==> config.mk <==
export PLATFORM = asap7
export DESIGN_NAME = tvm_window_reader_flat
export DESIGN_NICKNAME = d
export VERILOG_FILES = /design/src/rtl/tvm_window_pkg.sv /design/src/rtl/tvm_window_reader_if.sv /design/src/rtl/tvm_window_skid.sv /design/src/rtl/tvm_window_reader.sv /design/src/flat_wrapper.sv
export SDC_FILE = /design/constraint.sdc
export NUM_CORES = 1
export LEC_CHECK = 0
export BUFFER_PORTS_ARGS = -buffer_cell BUFx4_ASAP7_75t_R
export CAP_MARGIN = 0
export CORE_MARGIN = 1.5
export CORE_UTILIZATION = 55
export CORNER = TC
export CTS_CLUSTER_DIAMETER = 8
export DETAILED_ROUTE_END_ITERATION = 10
export GPL_ROUTABILITY_DRIVEN = 0
export GPL_TIMING_DRIVEN = 0
export PLACE_DENSITY = 0.84
export REMOVE_ABC_BUFFERS = 1
export SLEW_MARGIN = 40
export SYNTH_ARGS = -nofsm -noshare
export SYNTH_HDL_FRONTEND = slang
export SYNTH_SLANG_ARGS = --single-unit
==> constraint.sdc <==
# times in ps, capacitances in fF
create_clock -name clk -period 330 [get_ports clk]
set_input_delay 16.5 -clock clk [delete_from_list [all_inputs] [get_ports clk]]
set_output_delay 16.5 -clock clk [all_outputs]
set_load 5 [all_outputs]
==> src/rtl/tvm_window_pkg.sv <==
// rtl/tvm_window_pkg.sv - shared FSM state type and sizing helper for the window reader
package tvm_window_pkg;

  // Reader FSM states
  typedef enum logic [1:0] {
    IDLE = 2'd0,
    READ = 2'd1,
    SKIP = 2'd2,
    WAIT = 2'd3
  } state_t;

  // Bits needed to hold values 0..value-1, never less than one bit
  function automatic int unsigned clog2(input int unsigned value);
    int unsigned n = 0;
    for (int unsigned i = 0; i < 32; i++) begin
      if ((64'd1 << i) < 64'(value)) n = i + 1;
    end
    return (n == 0) ? 1 : n;
  endfunction

endpackage

==> src/rtl/tvm_window_reader_if.sv <==
// rtl/tvm_window_reader_if.sv - buffer-read and pixel-stream bundle for the window reader
// slave  : reader side (drives read_ready/read_addr/read_advance and out_*)
// master : buffer + downstream side (drives read_valid/read_data and out_ready)
interface tvm_window_reader_if #(
  parameter int DATA_WIDTH    = 8,
  parameter int RD_ADDR_WIDTH = 5
);
  logic                     read_valid;
  logic                     read_ready;
  logic [RD_ADDR_WIDTH-1:0] read_addr;
  logic                     read_advance;
  logic [DATA_WIDTH-1:0]    read_data;
  logic [DATA_WIDTH-1:0]    out_data;
  logic                     out_valid;
  logic                     out_last;
  logic                     out_ready;

  modport slave (
    input  read_valid, read_data, out_ready,
    output read_ready, read_addr, read_advance, out_data, out_valid, out_last
  );

  modport master (
    output read_valid, read_data, out_ready,
    input  read_ready, read_addr, read_advance, out_data, out_valid, out_last
  );
endinterface

==> src/rtl/tvm_window_skid.sv <==
// rtl/tvm_window_skid.sv - 2-entry output FIFO carrying pixel data plus last tag
// clk, rst      : clock, synchronous active-high reset
// i_push*       : write strobe, pixel, last tag
// i_pop         : head consumed this cycle
// o_valid/o_data/o_last : FIFO head (data/last forced to 0 while empty)
// o_count       : current occupancy 0..2
module tvm_window_skid #(
  parameter int DATA_WIDTH = 8
) (
  input  logic                  clk,
  input  logic                  rst,
  input  logic                  i_push,
  input  logic [DATA_WIDTH-1:0] i_push_data,
  input  logic                  i_push_last,
  input  logic                  i_pop,
  output logic                  o_valid,
  output logic [DATA_WIDTH-1:0] o_data,
  output logic                  o_last,
  output logic [1:0]            o_count
);
  logic [DATA_WIDTH:0] r_mem [2];
  logic                r_wr_ptr;
  logic                r_rd_ptr;
  logic [1:0]          r_count;
  logic                w_pop_ok;
  logic                w_push_ok;

  assign w_pop_ok  = i_pop && (r_count != 2'd0);
  // A push into a full FIFO is only legal when the head leaves in the same cycle
  assign w_push_ok = i_push && ((r_count != 2'd2) || w_pop_ok);

  always_ff @(posedge clk) begin
    if (rst) begin
      r_wr_ptr <= 1'b0;
      r_rd_ptr <= 1'b0;
      r_count  <= 2'd0;
    end else begin
      if (w_push_ok) r_wr_ptr <= ~r_wr_ptr;
      if (w_pop_ok)  r_rd_ptr <= ~r_rd_ptr;
      r_count <= r_count + {1'b0, w_push_ok} - {1'b0, w_pop_ok};
    end
  end

  always_ff @(posedge clk) begin
    if (w_push_ok) r_mem[r_wr_ptr] <= {i_push_last, i_push_data};
  end

  assign o_valid = (r_count != 2'd0);
  assign o_data  = o_valid ? r_mem[r_rd_ptr][DATA_WIDTH-1:0] : '0;
  assign o_last  = o_valid ? r_mem[r_rd_ptr][DATA_WIDTH]     : 1'b0;
  assign o_count = r_count;
endmodule

==> src/rtl/tvm_window_reader.sv <==
// rtl/tvm_window_reader.sv - reads KxK windows out of a line buffer as a pixel stream
// clk, rst : clock, synchronous active-high reset
// bus      : slave side of tvm_window_reader_if
//   read_valid/read_ready/read_addr/read_advance/read_data : line-buffer port
//   out_data/out_valid/out_last/out_ready                  : pixel stream, out_last on K*K-th pixel
module tvm_window_reader
  import tvm_window_pkg::*;
#(
  parameter int DATA_WIDTH    = 8,
  parameter int IMAGE_WIDTH   = 8,
  parameter int KERNEL_WIDTH  = 3,
  parameter int RD_ADDR_WIDTH = 5,
  parameter int SKIP_WRAP     = 1
) (
  input logic               clk,
  input logic               rst,
  tvm_window_reader_if.slave bus
);
  localparam int COL_W = clog2(IMAGE_WIDTH);
  localparam int IDX_W = clog2(KERNEL_WIDTH);
  localparam logic [COL_W-1:0]         LAST_COL      = COL_W'(IMAGE_WIDTH - 1);
  localparam logic [COL_W-1:0]         MAX_START_COL = COL_W'(IMAGE_WIDTH - KERNEL_WIDTH);
  localparam logic [IDX_W-1:0]         LAST_IDX      = IDX_W'(KERNEL_WIDTH - 1);
  // Address jump from the last column of one window row to the first of the next
  localparam logic [RD_ADDR_WIDTH-1:0] ROW_STEP      = RD_ADDR_WIDTH'(IMAGE_WIDTH - KERNEL_WIDTH + 1);

  state_t                   r_state;
  state_t                   w_next_state;
  logic [COL_W-1:0]         r_col;
  logic [IDX_W-1:0]         r_row;
  logic [IDX_W-1:0]         r_c;
  logic [RD_ADDR_WIDTH-1:0] r_addr;
  logic                     r_inflight;
  logic                     r_inflight_last;

  logic                     w_issue;
  logic                     w_advance;
  logic                     w_last_elem;
  logic                     w_room;
  logic                     w_start_read;
  logic                     w_pop;
  logic [2:0]               w_occupancy;
  logic                     w_fifo_valid;
  logic [DATA_WIDTH-1:0]    w_fifo_data;
  logic                     w_fifo_last;
  logic [1:0]               w_fifo_count;

  assign w_last_elem  = (r_row == LAST_IDX) && (r_c == LAST_IDX);
  assign w_pop        = w_fifo_valid && bus.out_ready && !rst;
  // Entries the FIFO will hold once this cycle's pop and the in-flight read land;
  // counting the pop lets reads stream back-to-back when downstream keeps up
  assign w_occupancy  = {1'b0, w_fifo_count} + {2'b00, r_inflight} - {2'b00, w_pop};
  assign w_room       = (w_occupancy < 3'd2);
  assign w_start_read = (SKIP_WRAP == 0) || (r_col <= MAX_START_COL);

  always_ff @(posedge clk) begin
    if (rst) r_state <= IDLE;
    else     r_state <= w_next_state;
  end

  // IDLE already issues element 0 so a window costs K*K+1 cycles including WAIT
  always_comb begin
    w_next_state = r_state;
    w_issue      = 1'b0;
    w_advance    = 1'b0;
    case (r_state)
      IDLE: begin
        if (bus.read_valid) begin
          if (w_start_read) begin
            w_issue      = w_room;
            w_advance    = w_room && w_last_elem;
            w_next_state = (w_room && w_last_elem) ? WAIT : READ;
          end else begin
            w_next_state = SKIP;
          end
        end
      end
      READ: begin
        if (bus.read_valid && w_room) begin
          w_issue = 1'b1;
          if (w_last_elem) begin
            w_advance    = 1'b1;
            w_next_state = WAIT;
          end
        end
      end
      SKIP: begin
        w_advance    = 1'b1;
        w_next_state = WAIT;
      end
      // Gives the buffer a cycle to update read_valid after the pop
      WAIT:    w_next_state = IDLE;
      default: w_next_state = IDLE;
    endcase
    if (rst) begin
      w_issue   = 1'b0;
      w_advance = 1'b0;
    end
  end

  always_ff @(posedge clk) begin
    if (rst) begin
      r_col           <= '0;
      r_row           <= '0;
      r_c             <= '0;
      r_addr          <= '0;
      r_inflight      <= 1'b0;
      r_inflight_last <= 1'b0;
    end else begin
      r_inflight      <= w_issue;
      r_inflight_last <= w_issue && w_last_elem;
      if (w_issue) begin
        if (w_last_elem) begin
          r_row  <= '0;
          r_c    <= '0;
          r_addr <= '0;
        end else if (r_c == LAST_IDX) begin
          r_c    <= '0;
          r_row  <= r_row + IDX_W'(1);
          r_addr <= r_addr + ROW_STEP;
        end else begin
          r_c    <= r_c + IDX_W'(1);
          r_addr <= r_addr + RD_ADDR_WIDTH'(1);
        end
      end
      if (w_advance) r_col <= (r_col == LAST_COL) ? '0 : r_col + COL_W'(1);
    end
  end

  tvm_window_skid #(
    .DATA_WIDTH (DATA_WIDTH)
  ) u_skid (
    .clk         (clk),
    .rst         (rst),
    .i_push      (r_inflight),
    .i_push_data (bus.read_data),
    .i_push_last (r_inflight_last),
    .i_pop       (w_pop),
    .o_valid     (w_fifo_valid),
    .o_data      (w_fifo_data),
    .o_last      (w_fifo_last),
    .o_count     (w_fifo_count)
  );

  // Outputs are forced low while rst is held, not just after the reset edge
  assign bus.read_ready   = w_issue;
  assign bus.read_advance = w_advance;
  assign bus.read_addr    = rst ? '0 : r_addr;
  assign bus.out_valid    = w_fifo_valid && !rst;
  assign bus.out_last     = w_fifo_last && !rst;
  assign bus.out_data     = rst ? '0 : w_fifo_data;
endmodule

==> src/flat_wrapper.sv <==
// flat-port wrapper written by rule: the top's interface ports become plain ports
module tvm_window_reader_flat import tvm_window_pkg::*;
#(
  parameter int DATA_WIDTH    = 8,
  parameter int IMAGE_WIDTH   = 8,
  parameter int KERNEL_WIDTH  = 3,
  parameter int RD_ADDR_WIDTH = 5,
  parameter int SKIP_WRAP     = 1
)
  (clk, rst, bus_read_valid, bus_read_data, bus_out_ready, bus_read_ready, bus_read_addr, bus_read_advance, bus_out_data, bus_out_valid, bus_out_last);
  tvm_window_reader_if #(.DATA_WIDTH(DATA_WIDTH), .RD_ADDR_WIDTH(RD_ADDR_WIDTH)) bus_i ();
  input logic clk;
  input logic rst;
  input wire logic [$bits(bus_i.read_valid)-1:0] bus_read_valid;
  input wire logic [$bits(bus_i.read_data)-1:0] bus_read_data;
  input wire logic [$bits(bus_i.out_ready)-1:0] bus_out_ready;
  output wire logic [$bits(bus_i.read_ready)-1:0] bus_read_ready;
  output wire logic [$bits(bus_i.read_addr)-1:0] bus_read_addr;
  output wire logic [$bits(bus_i.read_advance)-1:0] bus_read_advance;
  output wire logic [$bits(bus_i.out_data)-1:0] bus_out_data;
  output wire logic [$bits(bus_i.out_valid)-1:0] bus_out_valid;
  output wire logic [$bits(bus_i.out_last)-1:0] bus_out_last;
  assign bus_i.read_valid = bus_read_valid;
  assign bus_i.read_data = bus_read_data;
  assign bus_i.out_ready = bus_out_ready;
  assign bus_read_ready = bus_i.read_ready;
  assign bus_read_addr = bus_i.read_addr;
  assign bus_read_advance = bus_i.read_advance;
  assign bus_out_data = bus_i.out_data;
  assign bus_out_valid = bus_i.out_valid;
  assign bus_out_last = bus_i.out_last;
  tvm_window_reader #(.DATA_WIDTH(DATA_WIDTH), .IMAGE_WIDTH(IMAGE_WIDTH), .KERNEL_WIDTH(KERNEL_WIDTH), .RD_ADDR_WIDTH(RD_ADDR_WIDTH), .SKIP_WRAP(SKIP_WRAP)) u_core (.clk(clk), .rst(rst), .bus(bus_i));
endmodule
==> flow_metrics.tcl, run 1 <==
set metrics [dict create \
    path_clk_slew_ps 37 \
    netlist_area_um2 29.98 \
    busiest_layer "M2" \
    dpl_cell_area_um2 33.11 \
    maxSlewViolCount 0 \
    grt_overflow 0 \
    yosys.area.top_type_share_pct 37.94 \
    final-setup-viol-count 0 \
    crit_path_max_incr_delay_ps 71 \
    boundaryPins 29 \
    drive_above_1_share_pct 37.72 \
    synth-seq-cells 39 \
    synth_comb_area_leader "simple AND/OR/NAND/NOR gates" \
    use_m2_pct 11.96 \
    grt_usage_pct 5.437 \
    drtIter0Drc 50 \
    crit_path_top_delay_cell "DFFHQNx1" \
    power_density_nw_per_um2 9479 \
    die_w_um 10.38 \
    ant_nets 0 \
    remaining_drc_errors 0 \
    use_m4_pct 2.033 \
    required_ps 314 \
    seq_area_frac_synth_pct 37.94 \
    worstSetupPathType "reg2out" \
    grt_pass1_wl_um 797 \
    core-area_um2 51.55 \
    whs_ps 2.806 \
    yosys-top-cells-area "DFFHQNx1 38%, NOR2x1 7.6%, AO21x1 6.7%" \
    die_y_um 10.38 \
    tightest_slew_ps 147.8 \
    end_kind "primary output" \
    num-nets-final 292 \
    synth_warnings 1 \
    min_period_ps 319.1 \
    routed_wl_um 467 \
    grt_use_m3_pct 10.50 \
    grt_pass1_vias 1906 \
    tritoncts "built" \
    yosys.area_share.simple_pct 28.31 \
    synth_compound_area_share_pct 22.67 \
    n_antenna_cell 0 \
    synthDistinctLibCells 33 \
    grt_max_degree 20 \
    hp-class "in2reg" \
    syn_avg_cell_area_um2 0.1244 \
    num_vias 2085 \
    wire_per_inst_um 1.402 \
    drt_pass1_iterations 4 \
    syn-instance-count 241 \
    finalClockSkew_ps 4.738 \
    clock_path_buffers 2 \
    final_area_um2 35.24 \
    reg2reg_depth 6 \
    yosys.area.top_type "DFFHQNx1" \
    port_buffers 28 \
    critPathMaxFanout 5 \
    cts_root_buf "BUFx2" \
    placedCellCount 308 \
    status "finished, final reports clean" \
    hold_depth 3 \
    leakagePower_nw 32.42 \
    start_kind "flip-flop" \
    avgViaCountPerCell 6.261 \
    slew-limit-headroom_pct 53.80 \
    fmax_mhz 3134 \
    cts_made_buffers 5 \
    die-area_um2 107.8 \
    path_cells "AND2x2, OA211x2, AO21x1, OR4x1, OAI21x1, BUFx6f" \
    clock-sinks 39 \
    irDropWorstVdd_mv 2.280 \
    total_power_mw 0.3340 \
    period_share_pct 96.69 \
    cap_viol_max_count 0 \
    h-tree-depth 2 \
    hold_violations 0 \
    cp.arrival_ps 303 \
    final.setup.tns_ps 0 \
    synthAdderAreaFrac_pct 0 \
    dp_hpwl_um 329.8 \
    synth-xor-area-share_pct 2.140 \
    areaGrowthSynthToFinish_pct 17.56 \
    instances_no_fill 333 \
    rsz0062_at_grt "false" \
    rows 26 \
    clk_latency_ps 53 \
    start_util_pct 58.14 \
]
-- what timing repair did --
| item | in CTS | in global routing |
|---|---|---|
| endpoints found under the hold margin | 19 | 9 |
| setup endpoints to repair | 1 | 2 |
| resized for setup | 1 | 4 |
| pin swaps | 0 | 1 |
| hold buffers | 9 | 5 |
| setup buffers | 1 | 2 |
-- cells in the final DEF, fill, tap and decap left out, types with 2 or more instances in the layout --
| cell | synthesis | routed |
|---|---|---|
| DFFHQNx1 | 39 | 36 |
| INVx1 | 30 | 30 |
| BUFx4 | 0 | 27 |
| NOR2x1 | 26 | 26 |
| AO21x1 | 23 | 23 |
| BUFx2 | 5 | 19 |
| NAND2x1 | 16 | 16 |
| OA211x2 | 13 | 13 |
| OA21x2 | 12 | 12 |
| AND2x2 | 11 | 11 |
| AND3x1 | 10 | 10 |
| AOI21x1 | 6 | 6 |
| OR4x1 | 5 | 5 |
| OR3x1 | 5 | 5 |
| AND4x1 | 5 | 5 |
| OAI21x1 | 4 | 4 |
| OR2x2 | 3 | 3 |
| XNOR2x2 | 3 | 3 |
| BUFx3 | 5 | 3 |
| DFFHQNx2 | 0 | 3 |
| INVx3 | 1 | 2 |
| OR5x1 | 2 | 2 |
| AO32x1 | 2 | 2 |
| NOR2x2 | 2 | 2 |
-- where the power goes --
part,switching [mW],internal (mW),total [mW]
combinational,0.0314,0.0380,0.0694
sequential,0.0155,0.168,0.183
clock,0.0465,0.0348,0.0813
-- stage by stage --
| step | util (%) | setup WS [ps] |
|---|---|---|
| detailed placement | 64.23 | 1.885 |
| floorplan | - | 35.68 |
| global route | 68.35 | 0.7760 |
| global placement | 64.23 | 3.418 |
| finish | 68.35 | 10.94 |
| CTS | 67.17 | 2.026 |
-- cells by family (layout without fill, tap and decap cells) --
group,Yosys count,after routing
and+or+nand+nor,89,89
AOI/OAI and AO/OA,64,64
buffers and inverters,45,85
DFF,39,39
xor gates and xnor gates,4,4
-- synth_stat cells (all sizes together) --
cell,count
NAND2,16
NOR3,1
AOI21,6
AO22,1
AO211,1
AOI211,1
OR4,5
OA211,13
OAI21,4
OR3,5
OR2,3
NAND3,1
AND5,2
AO32,2
AO21,24
BUF,13
INV,32
AND2,11
AND4,5
OA21,12
XNOR2,3
AND3,10
DFFHQN,39
NOR2,28
XOR2,1
OR5,2
-- registers in the layout, indices dropped and copies added (netlist names), named ones only --
signal	flops
u_core.u_skid.r_wr_ptr	1
u_core.r_col	3
u_core.r_inflight	1
u_core.r_addr	5
u_core.r_state	2
u_core.r_c	2
u_core.r_row	2
u_core.u_skid.r_mem	18
u_core.u_skid.r_rd_ptr	1
u_core.r_inflight_last	1
u_core.u_skid.o_count	2
-- cell type report --
| cell class | instances | area, um^2 |
|---|---|---|
| Clock inverter | 1 | 0.07290 |
| Multi-Input combinational cell | 157 | 15.92 |
| Timing Repair Buffer | 45 | 4.184 |
| Fill cell | 272 | 16.32 |
| Tap cell | 52 | 1.516 |
| Sequential cell | 39 | 11.42 |
| Clock buffer | 7 | 0.6853 |
| Inverter | 32 | 1.443 |
-- per-layer routing --
| metal | up-vias | wire length (um) |
|---|---|---|
| M7 | - | 0 |
| M6 | 0 | 0 |
| M5 | 0 | 15 |
| M4 | 15 | 32 |
| M3 | 83 | 223 |
| M2 | 1099 | 197 |
| M1 | 888 | - |
-- worst paths after layout --
check	from	endpoint	slack (ps)
setup / recovery	u_core.r_state[1]	bus_read_advance	11
hold / removal	bus_read_data[3]	u_core.u_skid.r_mem[0][3]	3
setup reg to reg	u_core.r_c[0]	u_core.r_col[2]	36
hold reg to reg	u_core.r_inflight_last	u_core.u_skid.r_mem[1][8]	62
-- critical path: cells and delay by family (launching register included) --
family                 cells  cell delay, ps
buffers and inverters      1              23
AND/OR/NAND/NOR            2              76
flip-flops                 1              71
AO/OA/AOI/OAI              3              78
No activity file was read; power rests on OpenSTA's default activity.
==> run 2, diff against run 1 <==
- CORE_UTILIZATION: 55 -> 58
- PLACE_DENSITY: 0.84 -> 0.87
==> run 2 against run 1 <==
  * Combinational power up 0.7%
  * Wire length up 5.1%
  * Critical path type unchanged
  * Clock skew down 0.15 ps
  * Sequential cell count unchanged
  * Largest power group unchanged
  * Highest routed layer unchanged
  * Die area down 3.7%
==> flow_metrics.tcl, run 2 (same netlist as run 1, synthesis figures left out) <==
set metrics [dict create \
    status "finished, final reports clean" \
    grt_pass1_vias 1930 \
    final-setup-viol-count 0 \
    hold_depth 3 \
    grt_pass1_wl_um 811 \
    n_antenna_cell 0 \
    crit_path_top_delay_cell "DFFHQNx2" \
    drt_pass1_iterations 3 \
    finalClockSkew_ps 4.591 \
    h-tree-depth 2 \
    grt_overflow 0 \
    tightest_slew_ps 147.8 \
    cap_viol_max_count 0 \
    end_kind "primary output" \
    start_util_pct 59.91 \
    cts_made_buffers 5 \
    placedCellCount 308 \
    slew-limit-headroom_pct 53.82 \
    largestRegisters "u_core.u_skid.r_mem x18, u_core.r_addr x5, u_core.r_col x3" \
    final_common_cell "DFFHQNx1" \
    period_share_pct 96.09 \
    power_density_nw_per_um2 9451 \
    dp_hpwl_um 337 \
    drtIter0Drc 33 \
    path_cells "AND2x2, AO21x1, AND5x2, BUFx4" \
    min_period_ps 317.1 \
    instances_no_fill 335 \
    crit_start "u_core.r_inflight" \
    crit_buf_inv 1 \
    num-nets-final 294 \
    leakagePower_nw 32.92 \
    critPathMaxFanout 15 \
    port_buffers 28 \
    largest_register_ffs 18 \
    critPathTopFamily "simple AND/OR/NAND/NOR gates" \
    tritoncts "built" \
    rrSetupSlack_ps 36 \
    hold_end "u_core.u_skid.r_mem[0][4]" \
    rows 26 \
    routed_wl_um 491 \
    cp.arrival_ps 301 \
    grt_max_degree 20 \
    hold_violations 0 \
    avgViaCountPerCell 6.248 \
    maxSlewViolCount 0 \
    fmax_mhz 3154 \
    r2r-end "u_core.r_addr[4]" \
    clock-sinks 39 \
    start_kind "flip-flop" \
    remaining_drc_errors 0 \
    wire_per_inst_um 1.466 \
    top_register "u_core.u_skid.r_mem" \
    layout_common_cells "35 x DFFHQNx1, 29 x INVx1, 27 x BUFx4, 26 x NOR2x1, 23 x AO21x1" \
    ant_nets 0 \
    worstSetupPathType "reg2out" \
    boundaryPins 29 \
    crit_path_max_incr_delay_ps 78 \
    die_w_um 10.19 \
    clock_path_buffers 2 \
    areaGrowthSynthToFinish_pct 18.34 \
    grt_usage_pct 6.026 \
    die-area_um2 103.8 \
    required_ps 314 \
    whs_ps 3.282 \
    clk_latency_ps 54 \
    r2r_start "u_core.r_inflight" \
    drive_above_1_share_pct 38.87 \
    core-area_um2 50.04 \
    path_clk_slew_ps 38 \
    hp-class "in2reg" \
    num_vias 2093 \
    cts_root_buf "BUFx2" \
    final.setup.tns_ps 0 \
    hold_start "bus_read_data[4]" \
    irDropWorstVdd_mv 2.202 \
    die_y_um 10.19 \
    reg2reg_depth 6 \
]
==> run 2: cell types whose count changed in the layout (fill, tap and decap cells not counted), sizes merged <==
cell  previous run  this run
BUF             52        54
==> run 2: worst max-delay path by stage <==
stage,end,slack [ps],depth (start not counted)
3_5_place_dp,u_core.r_addr[4],-2,7
6_report,bus_read_ready,13,4
5_1_grt,bus_read_ready,-0.3,4
4_1_cts,bus_read_advance,0.3,6
2_1_floorplan,u_core.r_addr[4],36,6
3_3_place_gp,u_core.r_addr[4],2,7
==> run 2: power by group <==
part	switching [mW]	internal [mW]	total (mW)
Clock	0.0470	0.0349	0.0818
Sequential	0.0157	0.168	0.184
Combinational	0.0317	0.0381	0.0699
==> run 2: repair_timing <==
item	CTS	global route
hold buffers	9	5
pin swaps	0	1
hold endpoints to repair	18	8
setup endpoints to repair	1	2
gates cloned	0	0
setup buffers	1	4
gates resized for setup	1	6
==> run 2: tightest hold or removal path, delay by kind of cell <==
family | cells | cell delay (ps)
buffers and inverters | 2 | 40
AOI/OAI and AO/OA | 1 | 20
==> run 2: final cells by class <==
cell class,instances,area [um^2]
clock buffer,7,0.6853
clock inverter,1,0.07290
fill,268,14.57
inverter,32,1.458
multi-input combinational,157,15.98
sequential,39,11.43
tap,52,1.516
timing repair buffer,47,4.330
==> run 2: metal layers <==
layer  track usage, %  vias to the layer above  wire (um)
M4              2.244                       14         37
M1                  -                      892          -
M6                  0                        0          0
M2              13.42                     1102        208
M3              11.70                       85        231
M5              1.952                        0         13
M7                  0                        -          0
==> run 2: per-stage QoR <==
stage | setup WS (ps) | cell area [um^2] | total power, mW | utilization, %
2_1_floorplan | 35.68 | 28.74 | 0.2414 | -
3_3_place_gp | 1.718 | 33.11 | 0.2546 | 66.17
3_5_place_dp | -1.559 | 33.11 | 0.2556 | 66.17
4_1_cts | 0.2947 | 34.63 | 0.3354 | 69.20
5_1_grt | -0.2624 | 35.47 | 0.3450 | 70.89
6_report | 12.91 | 35.47 | 0.3353 | 70.89
==> run 3, diff against run 2 <==
- REMOVE_ABC_BUFFERS: 1 -> not set
==> run 3 against run 2 <==
  * Core utilization increased by 1.0 points
  * Sequential power about the same
  * Total power increased by 0.74%
  * Clock-buffer cell count unchanged
  * Largest power group unchanged
  * Maximum frequency increased by 0.77%
  * Wire length increased by 3.5%
  * Global-route usage increased by 0.24 points
  * Final cell count increased by 1.5%
  * First-iteration DRC count increased by 82%
==> flow_metrics.tcl, run 3 (same netlist as run 1, synthesis figures left out) <==
set metrics [dict create \
    wire_per_inst_um 1.494 \
    hp-class "in2reg" \
    period_share_pct 95.36 \
    finalClockSkew_ps 5.083 \
    final_area_um2 36.00 \
    grt_pass1_wl_um 843 \
    min_period_ps 314.7 \
    total_power_mw 0.3377 \
    path_cells "BUFx3, AND2x2, AO21x1, AND5x2, BUFx6f, BUFx4" \
    drt_pass1_iterations 2 \
    drive_above_1_share_pct 38.19 \
    clk_latency_ps 54 \
    seqPwrFrac_pct 53.5 \
    crit_start "u_core.r_inflight" \
    layout_common_cells "39 x DFFHQNx1, 30 x INVx1, 26 x NOR2x1, 26 x BUFx4, 23 x AO21x1" \
    num_vias 2164 \
    leakagePower_nw 33.97 \
    required_ps 314 \
    cts_made_buffers 5 \
    remaining_drc_errors 0 \
    path_clk_slew_ps 38 \
    pwr-share-clk_pct 24.2 \
    tightest_slew_ps 61.49 \
    ant_nets 0 \
    p_sw_mw 0.09514 \
    r2r_start "u_core.r_c[0]" \
    grt_pass1_vias 1992 \
    avgViaCountPerCell 6.365 \
    largestRegisters "u_core.u_skid.r_mem x18, u_core.r_addr x5, u_core.r_col x3" \
    dpl_cell_area_um2 34.25 \
    rrSetupSlack_ps 45 \
    fmax_mhz 3178 \
    cap_viol_max_count 0 \
    h-tree-depth 2 \
    die_w_um 10.19 \
    cp.arrival_ps 298 \
    use_m2_pct 13.81 \
    irDropWorstVdd_mv 2.490 \
    rows 26 \
    slew-limit-headroom_pct 80.78 \
    n_antenna_cell 0 \
    worstSetupPathType "reg2out" \
    hold_violations 0 \
    crit_path_max_incr_delay_ps 57 \
    areaGrowthSynthToFinish_pct 20.09 \
    use_m4_pct 2.163 \
    die-area_um2 103.8 \
    grt_use_m3_pct 12.53 \
    start_util_pct 59.91 \
    final_common_cell "DFFHQNx1" \
    power_switching_share_pct 28.17 \
    end_kind "primary output" \
    hold_start "bus_read_data[0]" \
    status "finished, final reports clean" \
    largest_register_ffs 18 \
    rsz0062_at_grt "false" \
    pre_cts_slack_ps 45.38 \
    boundaryPins 29 \
    combPwrFrac_pct 22.2 \
    crit_path_top_delay_cell "DFFHQNx1" \
    start_kind "flip-flop" \
    num-nets-final 299 \
    power_density_nw_per_um2 9382 \
    final.setup.tns_ps 0 \
    tritoncts "built" \
    dp_hpwl_um 371.4 \
    routed_wl_um 508 \
    grt_overflow 0 \
    fin_ws_ps 15.33 \
    top_register "u_core.u_skid.r_mem" \
    die_y_um 10.19 \
    busiest_layer "M2" \
    clock-sinks 39 \
    clock_path_buffers 2 \
    syn_nets 253 \
    final-setup-viol-count 0 \
    grt_usage_pct 6.264 \
    core-area_um2 50.04 \
    drtIter0Drc 60 \
    critPathMaxFanout 10 \
    grt_max_degree 13 \
    p_int_mw 0.2426 \
    port_buffers 27 \
    maxSlewViolCount 0 \
    cts_root_buf "BUFx2" \
]
==> run 3: changes by cell type in the layout (fill, tap and decap cells not counted), sizes merged <==
cell	change
BUF	+5
==> run 3: metal layers <==
layer / vias up / wire length [um]
M5: 0 / 14
M7: - / 0
M6: 0 / 0
M3: 95 / 253
M4: 17 / 36
M1: 902 / -
M2: 1150 / 204
==> run 3: final cells by class <==
type                       count  area [um^2]
multi-input combinational    157        15.92
fill                         263        14.04
sequential                    39        11.37
timing repair buffer          39        3.689
tap                           52        1.516
inverter                      32        1.443
buffer                        13        1.298
clock buffer                   7       0.6853
clock inverter                 1      0.07290
==> run 3: final timing paths <==
kind,endpoint,cells after the start
setup / recovery,bus_read_ready,6
hold / removal,u_core.u_skid.r_mem[1][0],3
setup reg to reg,u_core.r_col[2],7
hold reg to reg,u_core.u_skid.r_mem[1][8],2
==> run 3: critical path, delay by kind of cell, from the launching register on <==
| family | cells | cell delay (ps) |
|---|---|---|
| AOI/OAI and AO/OA | 1 | 26 |
| buffers and inverters | 3 | 85 |
| DFF | 1 | 57 |
| and+or+nand+nor | 2 | 75 |
==> run 3: timing repair <==
| item | 4_1_cts | 5_1_grt |
|---|---|---|
| setup buffers | 1 | 2 |
| cloned | 0 | 0 |
| hold buffers | 9 | 0 |
| pin swaps | 0 | 0 |
| hold endpoints to repair | 18 | 0 |
| endpoints found under the setup margin | 1 | 1 |
| gates resized for setup | 0 | 2 |
==> run 3: metrics by stage <==
stage          cells  hold WS [ps]  util [%]
2_1_floorplan    241         24.70         -
3_3_place_gp     320         49.97     68.44
3_5_place_dp     320         50.18     68.44
4_1_cts          338         2.551     71.45
5_1_grt          340        0.1903     71.94
6_report         340         3.074     71.94
==> run 3: power by group through the flow <==
stage | combinational, mW | clock (mW) | sequential, mW
final | 0.0751 | 0.0818 | 0.181
after global routing | 0.0789 | 0.0863 | 0.182
after CTS | 0.0751 | 0.0825 | 0.181
after detailed placement | 0.0722 | 0 | 0.187
after global placement | 0.0713 | 0 | 0.187
after floorplan | 0.0601 | 0 | 0.186
